### src/rtl/iz_param_loader_if.sv
// Parameter-load bus between an upstream byte source and iz_param_loader.
// Carries the 8-bit valid/ready byte stream plus the committed parameter set,
// the sticky params_ready flag and the frame_done/frame_error pulses.
// Ports: master = byte source / parameter consumer, slave = the loader.
interface iz_param_loader_if;
    logic [7:0]         load_data;
    logic               load_valid;
    logic               load_ready;
    logic signed [15:0] param_a;
    logic signed [15:0] param_b;
    logic signed [15:0] param_c;
    logic signed [15:0] param_d;
    logic               params_ready;
    logic               frame_done;
    logic               frame_error;

    modport master (
        output load_data, load_valid,
        input  load_ready, param_a, param_b, param_c, param_d,
        input  params_ready, frame_done, frame_error
    );

    modport slave (
        input  load_data, load_valid,
        output load_ready, param_a, param_b, param_c, param_d,
        output params_ready, frame_done, frame_error
    );
endinterface

### src/rtl/iz_param_loader.sv
// Byte-serial a/b/c/d parameter loader feeding the Izhikevich neuron core.
// Latency: params visible one cycle after the last frame byte is accepted (COMMIT cycle).
// Backpressure: load_ready drops only during the single COMMIT cycle.
//
// Ports: i_clk (rising edge), i_reset (synchronous, active-low),
//        bus (iz_param_loader_if.slave): load_data/load_valid/load_ready byte
//        stream in; param_a..param_d, params_ready, frame_done, frame_error out.
// Frame: SYNC_BYTE, a_hi, a_lo, b_hi, b_lo, c_hi, c_lo, d_hi, d_lo.
// Optional macro IZ_LOADER_CHECKSUM_EN: adds a trailing XOR-of-data checksum byte;
// a mismatch aborts the frame with frame_error.
module iz_param_loader #(
    parameter logic [7:0]         SYNC_BYTE      = 8'hA5,
    parameter int                 TIMEOUT_CYCLES = 255,
    parameter logic signed [15:0] DEF_A          = 16'sd1,
    parameter logic signed [15:0] DEF_B          = 16'sd13,
    parameter logic signed [15:0] DEF_C          = -16'sd4160,
    parameter logic signed [15:0] DEF_D          = 16'sd512
) (
    input  logic               i_clk,
    input  logic               i_reset,
    iz_param_loader_if.slave   bus
);

    localparam logic [15:0] TIMEOUT_W = 16'(TIMEOUT_CYCLES);

    typedef enum logic [1:0] {
        S_IDLE,
        S_RECV,
        S_COMMIT
    } state_t;

    state_t             r_state;
    logic [7:0]         r_shadow [0:7];
    logic [3:0]         r_byte_cnt;
    logic [15:0]        r_timer;
    logic               r_load_ready;
    logic               r_params_ready;
    logic               r_frame_done;
    logic               r_frame_error;
    logic signed [15:0] r_param_a;
    logic signed [15:0] r_param_b;
    logic signed [15:0] r_param_c;
    logic signed [15:0] r_param_d;
`ifdef IZ_LOADER_CHECKSUM_EN
    logic [7:0]         r_xor;
`endif

    logic w_xfer;
    assign w_xfer = bus.load_valid && r_load_ready;

    always_ff @(posedge i_clk) begin
        if (!i_reset) begin
            r_state        <= S_IDLE;
            r_byte_cnt     <= 4'd0;
            r_timer        <= 16'd0;
            r_load_ready   <= 1'b1;
            r_params_ready <= 1'b0;
            r_frame_done   <= 1'b0;
            r_frame_error  <= 1'b0;
            r_param_a      <= DEF_A;
            r_param_b      <= DEF_B;
            r_param_c      <= DEF_C;
            r_param_d      <= DEF_D;
            for (int k = 0; k < 8; k++) begin
                r_shadow[k] <= 8'h00;
            end
`ifdef IZ_LOADER_CHECKSUM_EN
            r_xor          <= 8'h00;
`endif
        end else begin
            // Pulses are single-cycle by default; set below only on the event edge.
            r_frame_done  <= 1'b0;
            r_frame_error <= 1'b0;

            case (r_state)
                S_IDLE: begin
                    r_load_ready <= 1'b1;
                    // Anything other than the sync marker is line noise here.
                    if (w_xfer && (bus.load_data == SYNC_BYTE)) begin
                        r_state    <= S_RECV;
                        r_byte_cnt <= 4'd0;
                        r_timer    <= 16'd0;
`ifdef IZ_LOADER_CHECKSUM_EN
                        r_xor      <= 8'h00;
`endif
                    end
                end

                S_RECV: begin
                    if (w_xfer) begin
                        // A sync-valued byte inside a frame is ordinary data.
                        r_timer <= 16'd0;
`ifdef IZ_LOADER_CHECKSUM_EN
                        if (r_byte_cnt == 4'd8) begin
                            if (bus.load_data == r_xor) begin
                                r_state      <= S_COMMIT;
                                r_load_ready <= 1'b0;
                            end else begin
                                r_state       <= S_IDLE;
                                r_frame_error <= 1'b1;
                            end
                        end else begin
                            r_shadow[r_byte_cnt[2:0]] <= bus.load_data;
                            r_xor                     <= r_xor ^ bus.load_data;
                            r_byte_cnt                <= r_byte_cnt + 4'd1;
                        end
`else
                        r_shadow[r_byte_cnt[2:0]] <= bus.load_data;
                        r_byte_cnt                <= r_byte_cnt + 4'd1;
                        if (r_byte_cnt == 4'd7) begin
                            r_state      <= S_COMMIT;
                            r_load_ready <= 1'b0;
                        end
`endif
                    end else if (r_timer == TIMEOUT_W) begin
                        // Stalled frame: drop it, committed params untouched.
                        r_state       <= S_IDLE;
                        r_frame_error <= 1'b1;
                        r_timer       <= 16'd0;
                        r_byte_cnt    <= 4'd0;
                    end else begin
                        r_timer <= r_timer + 16'd1;
                    end
                end

                S_COMMIT: begin
                    // All four words and the flags move on one edge so the core
                    // never observes a half-updated parameter set.
                    r_param_a      <= {r_shadow[0], r_shadow[1]};
                    r_param_b      <= {r_shadow[2], r_shadow[3]};
                    r_param_c      <= {r_shadow[4], r_shadow[5]};
                    r_param_d      <= {r_shadow[6], r_shadow[7]};
                    r_params_ready <= 1'b1;
                    r_frame_done   <= 1'b1;
                    r_load_ready   <= 1'b1;
                    r_byte_cnt     <= 4'd0;
                    r_state        <= S_IDLE;
                end

                default: begin
                    r_state      <= S_IDLE;
                    r_load_ready <= 1'b1;
                end
            endcase
        end
    end

    assign bus.load_ready   = r_load_ready;
    assign bus.param_a      = r_param_a;
    assign bus.param_b      = r_param_b;
    assign bus.param_c      = r_param_c;
    assign bus.param_d      = r_param_d;
    assign bus.params_ready = r_params_ready;
    assign bus.frame_done   = r_frame_done;
    assign bus.frame_error  = r_frame_error;

endmodule

### src/flat_wrapper.sv
// flat-port wrapper written by rule: the top's interface ports become plain ports
module iz_param_loader_flat 
#(
    parameter logic [7:0]         SYNC_BYTE      = 8'hA5,
    parameter int                 TIMEOUT_CYCLES = 255,
    parameter logic signed [15:0] DEF_A          = 16'sd1,
    parameter logic signed [15:0] DEF_B          = 16'sd13,
    parameter logic signed [15:0] DEF_C          = -16'sd4160,
    parameter logic signed [15:0] DEF_D          = 16'sd512
)
  (i_clk, i_reset, bus_load_data, bus_load_valid, bus_load_ready, bus_param_a, bus_param_b, bus_param_c, bus_param_d, bus_params_ready, bus_frame_done, bus_frame_error);
  iz_param_loader_if bus_i ();
  input  logic i_clk;
  input  logic i_reset;
  input wire logic [$bits(bus_i.load_data)-1:0] bus_load_data;
  input wire logic [$bits(bus_i.load_valid)-1:0] bus_load_valid;
  output wire logic [$bits(bus_i.load_ready)-1:0] bus_load_ready;
  output wire logic [$bits(bus_i.param_a)-1:0] bus_param_a;
  output wire logic [$bits(bus_i.param_b)-1:0] bus_param_b;
  output wire logic [$bits(bus_i.param_c)-1:0] bus_param_c;
  output wire logic [$bits(bus_i.param_d)-1:0] bus_param_d;
  output wire logic [$bits(bus_i.params_ready)-1:0] bus_params_ready;
  output wire logic [$bits(bus_i.frame_done)-1:0] bus_frame_done;
  output wire logic [$bits(bus_i.frame_error)-1:0] bus_frame_error;
  assign bus_i.load_data = bus_load_data;
  assign bus_i.load_valid = bus_load_valid;
  assign bus_load_ready = bus_i.load_ready;
  assign bus_param_a = bus_i.param_a;
  assign bus_param_b = bus_i.param_b;
  assign bus_param_c = bus_i.param_c;
  assign bus_param_d = bus_i.param_d;
  assign bus_params_ready = bus_i.params_ready;
  assign bus_frame_done = bus_i.frame_done;
  assign bus_frame_error = bus_i.frame_error;
  iz_param_loader #(.SYNC_BYTE(SYNC_BYTE), .TIMEOUT_CYCLES(TIMEOUT_CYCLES), .DEF_A(DEF_A), .DEF_B(DEF_B), .DEF_C(DEF_C), .DEF_D(DEF_D)) u_core (.i_clk(i_clk), .i_reset(i_reset), .bus(bus_i));
endmodule
### config.mk
export PLATFORM = ihp-sg13g2
export DESIGN_NAME = iz_param_loader_flat
export DESIGN_NICKNAME = d
export VERILOG_FILES = /design/src/rtl/iz_param_loader_if.sv /design/src/rtl/iz_param_loader.sv /design/src/flat_wrapper.sv
export SDC_FILE = /design/constraint.sdc
export NUM_CORES = 1
export LEC_CHECK = 0
export ABC_CLOCK_PERIOD_IN_PS = 2700
export BUFFER_PORTS_ARGS = -buffer_cell sg13g2_buf_2
export CORE_ASPECT_RATIO = 0.8
export CORE_MARGIN = 20
export CORE_UTILIZATION = 45
export CTS_CLUSTER_SIZE = 5
export DETAILED_ROUTE_END_ITERATION = 10
export PLACE_DENSITY = 0.66
export SLEW_MARGIN = 30
export SYNTH_ARGS = -nofsm -noshare
export SYNTH_HDL_FRONTEND = slang
export SYNTH_SLANG_ARGS = --single-unit
export TNS_END_PERCENT = 5
### constraint.sdc
create_clock -name i_clk -period 2.7 [get_ports i_clk]
set_clock_uncertainty 0.1 [all_clocks]
set_input_delay 0.405 -clock i_clk [delete_from_list [all_inputs] [get_ports i_clk]]
set_output_delay 0.405 -clock i_clk [all_outputs]
set_load 0.02 [all_outputs]
==> results of run 1 <==
[logic make-up after synthesis]
| kind of cell | count (synthesis) |
|---|---|
| AOI/OAI and AO/OA | 140 |
| buffers and inverters | 78 |
| xor gates and xnor gates | 1 |
| and+or+nand+nor | 379 |
| other | 1 |
| DFF | 154 |
| muxes | 11 |
[power by group through the flow]
| stage | clock network [mW] | registers [mW] | logic [mW] |
|---|---|---|---|
| 4_1_cts | 2.55 | 3.06 | 0.0798 |
| 2_1_floorplan | 0 | 3.08 | 0.0552 |
| 3_3_place_gp | 0 | 3.08 | 0.0797 |
| 6_report | 2.53 | 3.06 | 0.0819 |
| 5_1_grt | 2.67 | 3.06 | 0.0945 |
| 3_5_place_dp | 0 | 3.08 | 0.0794 |
[flip-flops by register name (all words and copies together) (netlist names)]
| name | flops |
|---|---|
| u_core.bus.param_b | 16 |
| u_core.bus.param_c | 16 |
| u_core.bus.load_ready | 1 |
| u_core.bus.params_ready | 1 |
| u_core.bus.param_a | 16 |
| u_core.r_timer | 16 |
| u_core.bus.frame_error | 1 |
| u_core.bus.frame_done | 1 |
| u_core.r_state | 2 |
| u_core.r_shadow | 64 |
| u_core.bus.param_d | 16 |
| u_core.r_byte_cnt | 4 |
[cell type report]
class	count	area [um2]	area share
flip-flops and latches	154	7540	0.467
multi-input cells	531	4600	0.285
clock buffers	49	1500	0.0931
repair buffers	155	1270	0.0785
tie cells	154	1120	0.0692
inverters	17	94.3	0.00584
clock inverters	6	32.7	0.00202
[worst register-to-register path, stage delays in order (launching register included)]
cell and delay (ns):
dfrbpq_1 0.19, buf_1 0.18, inv_2 0.12, nor2_1 0.38, buf_1 0.25, buf_1 0.15
buf_1 0.16, nand2_1 0.09, a21oi_1 0.06
[routing by layer]
layer	wire (um)	vias up
Metal2	11800	2326
Metal3	11000	41
Metal4	224	2
Metal5	7	-
Metal1	-	3092
[layout by cell type (no fill, tap or decap), types with 7 or more instances in the layout]
cell,n
nand2_1,271
dfrbpq_1,154
tiehi,154
buf_2,79
o21ai_1,77
buf_1,76
a21oi_1,58
buf_8,33
nor3_1,28
inv_1,22
nand3_1,18
buf_16,16
mux2_1,11
nand4_1,10
nor2_1,9
nand2b_1,7
nor3_2,7
[worst max-delay path by stage]
stage	endpoint	from	slack, ns
global placement	u_core.bus.param_a[5]	u_core.r_state[1]	0.85
CTS	u_core.bus.param_a[5]	u_core.r_state[1]	0.89
floorplan	u_core.r_timer[9]	bus_load_data[5]	1.20
global route	u_core.bus.param_a[13]	u_core.r_state[1]	0.72
detailed placement	u_core.r_timer[10]	bus_load_data[5]	0.83
finish	u_core.bus.param_a[4]	u_core.r_state[1]	0.89
==> summary.md, run 1 <==
| Metric | Value |
|---|---|
| Status | `complete, but fails checks` |
| Failing checks | `max-fanout violations` |
| Design area | `16,200 um2` |
| Reg power frac | `0.540` |
| Post-CTS Setup Repair Bufs | `0` |
| Fraction of the mapped netlist area in compound gates | `0.101` |
| Leakage power | `809 nW` |
| Synth-to-Final Area Change | `25.9%` |
| Most frequent CP cell | `buf_1` |
| DRC Markers | `0` |
| Worst-path cell chain | `buf_1 > inv_2 > nor2_1 > buf_1 > buf_1 > buf_1 > nand2_1 > a21oi_1` |
| Kind of critical path | `flip-flop to flip-flop` |
| Slew @ Worst Pin | `0.459 ns` |
| Seq cells post-synth | `154` |
| Util after Layout | `0.581` |
| Total Routing Usage GR | `0.0715` |
| Setup TNS Final | `0 ns` |
| Hold Path Stages | `3` |
| Setup ws final | `0.890 ns` |
| Place WS | `0.834 ns` |
| Finished Layout Cells | `1,066` |
| Fraction of synthesized area in multiplexers | `0.0155` |
| WL per Instance | `21.6 um` |
| WP buf/inv | `5` |
| Comb power frac | `0.014` |
| Synth top area cells | `dfrbpq_1, nand2_1, o21ai_1, a21oi_1, nor3_1` |
| Final HPWL DP | `17,500 um` |
| Hold WS | `0.125 ns` |
| Placed cell area | `14,600 um2` |
| Placed instance count | `1,011` |
| H-tree level count | `5` |
| Pins over their fanout limit | `1` |
| Remaining global-route overflow | `0` |
| Final Net Count | `1,073` |
| Via count | `5,461` |
| Metal4 Track Usage GR | `0` |
| Final Max Slew Viols | `0` |
| Die Area | `43,700 um2` |
| Starting density of the core | `0.462` |
| First-pass GRT wire length | `36,100 um` |
| Final Hold Vio Count | `0` |
| Root buffer cell | `buf_8` |
| Net Sw Power | `0.832 mW` |
| Core ar. | `27,800 um2` |
| # hold bufs at CTS | `0` |
| Mapped Cells | `764` |
| Hold endpoint | `u_core.r_timer[0]` |
| R2R Path Start | `u_core.r_state[1]` |
| Initial detailed-routing violation count | `183` |
| Crit-path max FO | `8` |
| Final Total Pwr | `5.67 mW` |
| Min Tclk post-route | `1.81 ns` |
| Post-synth top area cell | `dfrbpq_1` |
| Largest net degree at the start of global routing | `17` |
| Worst r2r dst | `u_core.bus.param_a[4]` |
| Setup violations, final | `0` |
| Power share of the clock group | `0.446` |
| Antenna-violating nets left | `0` |
| Num tapcells | `0` |
| Fillers | `1,518` |
| Slowest CP cell | `nor2_1` |
| IO Pins | `79` |
| Reg clk slew, reported paths | `0.03 ns` |
| Hold Startpoint | `i_reset` |
| Xor-xnor portion of the synthesized cell area | `0.00113` |
| Max-capacitance violation count | `0` |
| Fmax | `552 MHz` |
| Worst skew pair latency | `0.37 ns` |
| Clock sinks | `154` |
| Int Power | `4.83 mW` |
| Sw Ratio | `0.147` |
| R2R cell count | `8` |
| Final period util | `0.670` |
| Mapped Area | `12,800 um2` |
| Syn avg cell area | `16.8 um2` |
| Share of cells above drive strength 1 | `0.135` |
| CTS tree | `done` |
| TritonCTS Buffers | `49` |
| Commonest cells in the netlist | `nand2_1, dfrbpq_1, o21ai_1, a21oi_1, buf_1` |
| Drt total wl | `23,100 um` |
| Slew margin rel. | `0.817` |
| Global routing usage on Metal3 | `0.128` |
| Seq/Total Area, Yosys | `0.588` |
| Simple-gate area share of the yosys netlist | `0.241` |
| CP max stage delay | `0.38 ns` |
| Routability cong. | `0.486` |
| Crit. path cell count | `8` |
| Syn. warnings | `1` |
| Startpoint Class | `flip-flop` |
| Crit-path leading delay family | `buffers and inverters` |
| CTS-repair resized insts | `0` |
| Ys flop type | `dfrbpq_1` |
| Chip Height | `191 um` |
| Metal2 Use GR | `0.161` |
| Busiest grt layer | `Metal2` |
| DRT Pass-1 Iters | `4` |
| Critical path arrival | `1.95 ns` |
| Worst Setup End Kind | `flip-flop` |
| Diode count | `0` |
| Max VDD drop | `11,200 uV` |
| PD cells | `351 nW/um2` |
| # rows | `39` |
| Critical Path RT | `2.84 ns` |
| Horiz. Die Dim | `229 um` |
| Maximum clock insertion buffer count | `3` |
| Vias per cell | `5.12` |
| Synth cell types | `35` |
| Top-count cell post-synth | `nand2_1` |
| RSZ-0062 raised after global routing | `false` |
| Port buffer count | `78` |
| Post-synth top area share | `0.588` |
| Hold WC Path Type | `input port to flip-flop` |
| Initial antenna violation count | `0` |
| FF-to-FF setup slack | `0.89 ns` |
| Largest family of logic cells by synthesized area | `simple AND/OR/NAND/NOR gates` |
| Vias in the first global route | `5,740` |
(Power assumes the default switching activity.)
==> inputs of run 2 (changes only) <==
- ABC_CLOCK_PERIOD_IN_PS: 2700 -> 1650
- PLACE_DENSITY: 0.66 -> 0.68
- clock period: 2.7 -> 1.65 ns (I/O delays scaled with it)
==> run 2 against run 1 <==
The run still ends with max-fanout violations unresolved. Combinational power grew 73%. Register-to-register slack lost 0.75 ns. Clock power grew 64%. Global-route usage grew 0.28 points. Critical path depth shrank 4.
==> summary.md, run 2 (synthesis results as in run 1) <==
| Metric | Value |
|---|---|
| PD cells | `570 nW/um2 (+62%)` |
| Final period util | `0.912 (+0.242)` |
| Final HPWL DP | `18,000 um (+3.2%)` |
| Remaining global-route overflow | `0 (unchanged)` |
| Drt total wl | `24,000 um (+4.0%)` |
| Setup violations, final | `0 (unchanged)` |
| Wl on Metal2 | `11,900 um (+0.31%)` |
| R2R cell count | `4 (-4)` |
| Critical Path RT | `1.77 ns (-1.07 ns)` |
| RSZ-0062 raised after global routing | `false` |
| Port buffer count | `78 (unchanged)` |
| Total Routing Usage GR | `0.0743 (+0.00284)` |
| Placed cell area | `14,700 um2 (+0.84%)` |
| First-pass GRT wire length | `38,000 um (+5.3%)` |
| Hold Path Stages | `3 (unchanged)` |
| Horiz. Die Dim | `229 um (unchanged)` |
| Largest register FFs | `64 (unchanged)` |
| Final Net Count | `1,080 (+0.65%)` |
| DRT Pass-1 Iters | `4 (unchanged)` |
| Slowest CP cell | `a221oi_1` |
| Max VDD drop | `11,100 uV (-1.2%)` |
| Design area | `16,300 um2 (+0.86%)` |
| Startpoint Class | `flip-flop` |
| Hold WC Path Type | `input port to flip-flop` |
| Min Tclk post-route | `1.51 ns (-0.305 ns)` |
| CP max stage delay | `0.36 ns (-0.02 ns)` |
| Via count | `5,663 (+3.7%)` |
| Root buffer cell | `buf_8` |
| Worst Setup End Kind | `flip-flop` |
| Chip Height | `191 um (unchanged)` |
| Placed instance count | `1,017 (+0.59%)` |
| Slew margin rel. | `0.850 (+0.0332)` |
| Final Hold Vio Count | `0 (unchanged)` |
| Setup TNS Final | `0 ns (unchanged)` |
| Leakage power | `803 nW (-0.76%)` |
| Routed wl Metal4 | `613 um (+170%)` |
| Starting density of the core | `0.462 (unchanged)` |
| Most common cell after layout, fill and taps aside | `nand2_1` |
| # rows | `39 (unchanged)` |
| Most frequent cells in the layout | `nand2_1, dfrbpq_1, tiehi` |
| Largest net degree at the start of global routing | `17 (unchanged)` |
| Num tapcells | `0 (unchanged)` |
| Share of cells above drive strength 1 | `0.147 (+0.0122)` |
| Antenna-violating nets left | `0 (unchanged)` |
| Largest Register | `u_core.r_shadow` |
| Maximum clock insertion buffer count | `3 (unchanged)` |
| DRC Markers | `0 (unchanged)` |
| CTS tree | `done` |
| Clock sinks | `154 (unchanged)` |
| Final Max Slew Viols | `0 (unchanged)` |
| Metal3 WL | `11,500 um (+4.6%)` |
| Vias per cell | `5.28 (+3.0%)` |
| Core ar. | `27,800 um2 (unchanged)` |
| Post-CTS Setup Repair Bufs | `0 (unchanged)` |
| Initial antenna violation count | `0 (unchanged)` |
| Hold WS | `0.0350 ns (-0.0896 ns)` |
| Reg clk slew, reported paths | `0.03 ns (about the same)` |
| Worst skew pair latency | `0.36 ns (about the same)` |
| Crit-path max FO | `4 (-4)` |
| Worst-path cell chain | `nand4_1 > or4_1 > a221oi_1 > o21ai_1` |
| WP buf/inv | `0 (-5)` |
| TritonCTS Buffers | `49 (unchanged)` |
| Pins over their fanout limit | `1 (unchanged)` |
| Status | `complete, but fails checks` |
| Crit-path leading delay family | `simple AND/OR/NAND/NOR gates` |
| Diode count | `0 (unchanged)` |
| Initial detailed-routing violation count | `209 (+14%)` |
| Crit. path cell count | `4 (-4)` |
| Fmax | `664 MHz (+20%)` |
| IO Pins | `79 (unchanged)` |
| Synth-to-Final Area Change | `26.9%` |
| Finished Layout Cells | `1,073 (+0.66%)` |
| Critical path arrival | `1.63 ns (-0.32 ns)` |
| Kind of critical path | `flip-flop to flip-flop` |
| H-tree level count | `5 (unchanged)` |
| WL per Instance | `22.4 um (+3.3%)` |
| Routability cong. | `0.486 (+0.19%)` |
| Slew @ Worst Pin | `0.376 ns (-0.0832 ns)` |
| Failing checks | `max-fanout violations` |
| Max-capacitance violation count | `0 (unchanged)` |
| Die Area | `43,700 um2 (unchanged)` |
| Vias in the first global route | `5,972 (+4.0%)` |
[run 2: cell count changes in the layout (fill, tap and decap cells not counted)]
cell | previous run | this run
buf_1 | 76 | 68
buf_2 | 79 | 88
buf_4 | 0 | 2
buf_8 | 33 | 36
dlygate4sd3_1 | 0 | 1
[run 2: what timing repair did]
action / 4_1_cts / 5_1_grt
endpoints found under the hold margin: 1 / 0
hold buffers: 1 / 0
resized for setup: 0 / 0
endpoints found under the setup margin: 0 / 0
[run 2: cell type report]
cell class	count	area [um2]
Clock inverter	6	32.7
Multi-Input combinational cell	531	4600
Fill cell	1513	11500
Inverter	17	94.3
Timing Repair Buffer	162	1410
Tie cell	154	1120
Sequential cell	154	7540
Clock buffer	49	1500
[run 2: per-stage QoR]
step	util	worst slack (ns)	power (mW)
2_1_floorplan	-	0.309	5.14
3_3_place_gp	0.530	0.102	5.18
5_1_grt	0.586	0.0626	9.54
3_5_place_dp	0.530	0.0737	5.18
4_1_cts	0.586	0.186	9.33
6_report	0.586	0.144	9.29
[run 2: path summary, 6_finish.rpt]
check                                      startpoint                      to  slack (ns)
worst max-delay path                u_core.r_timer[1]    u_core.r_byte_cnt[3]        0.14
worst min-delay path                          i_reset   u_core.r_shadow[5][5]        0.03
worst max register to register      u_core.r_timer[1]    u_core.r_byte_cnt[3]        0.14
worst min register to register  u_core.r_shadow[0][3]  u_core.bus.param_a[11]        0.18
[run 2: power by group]
part	internal (mW)	switching (mW)	total, mW
sequential	5.01	0.000159	5.01
clock	2.88	1.26	4.14
combinational	0.0290	0.113	0.142
[run 2: per-layer routing]
layer,vias up,GRT usage,part of all wire
Metal3,78,0.131,0.48
Metal4,2,0.000805,0.026
Metal2,2469,0.169,0.49
Metal5,-,0,0.00033
Metal1,3114,-,-
[run 2: worst reg2reg max path: stages, from the launching register on]
cell	delay, ns
dfrbpq_1	0.22
nand4_1	0.24
or4_1	0.29
a221oi_1	0.36
o21ai_1	0.15
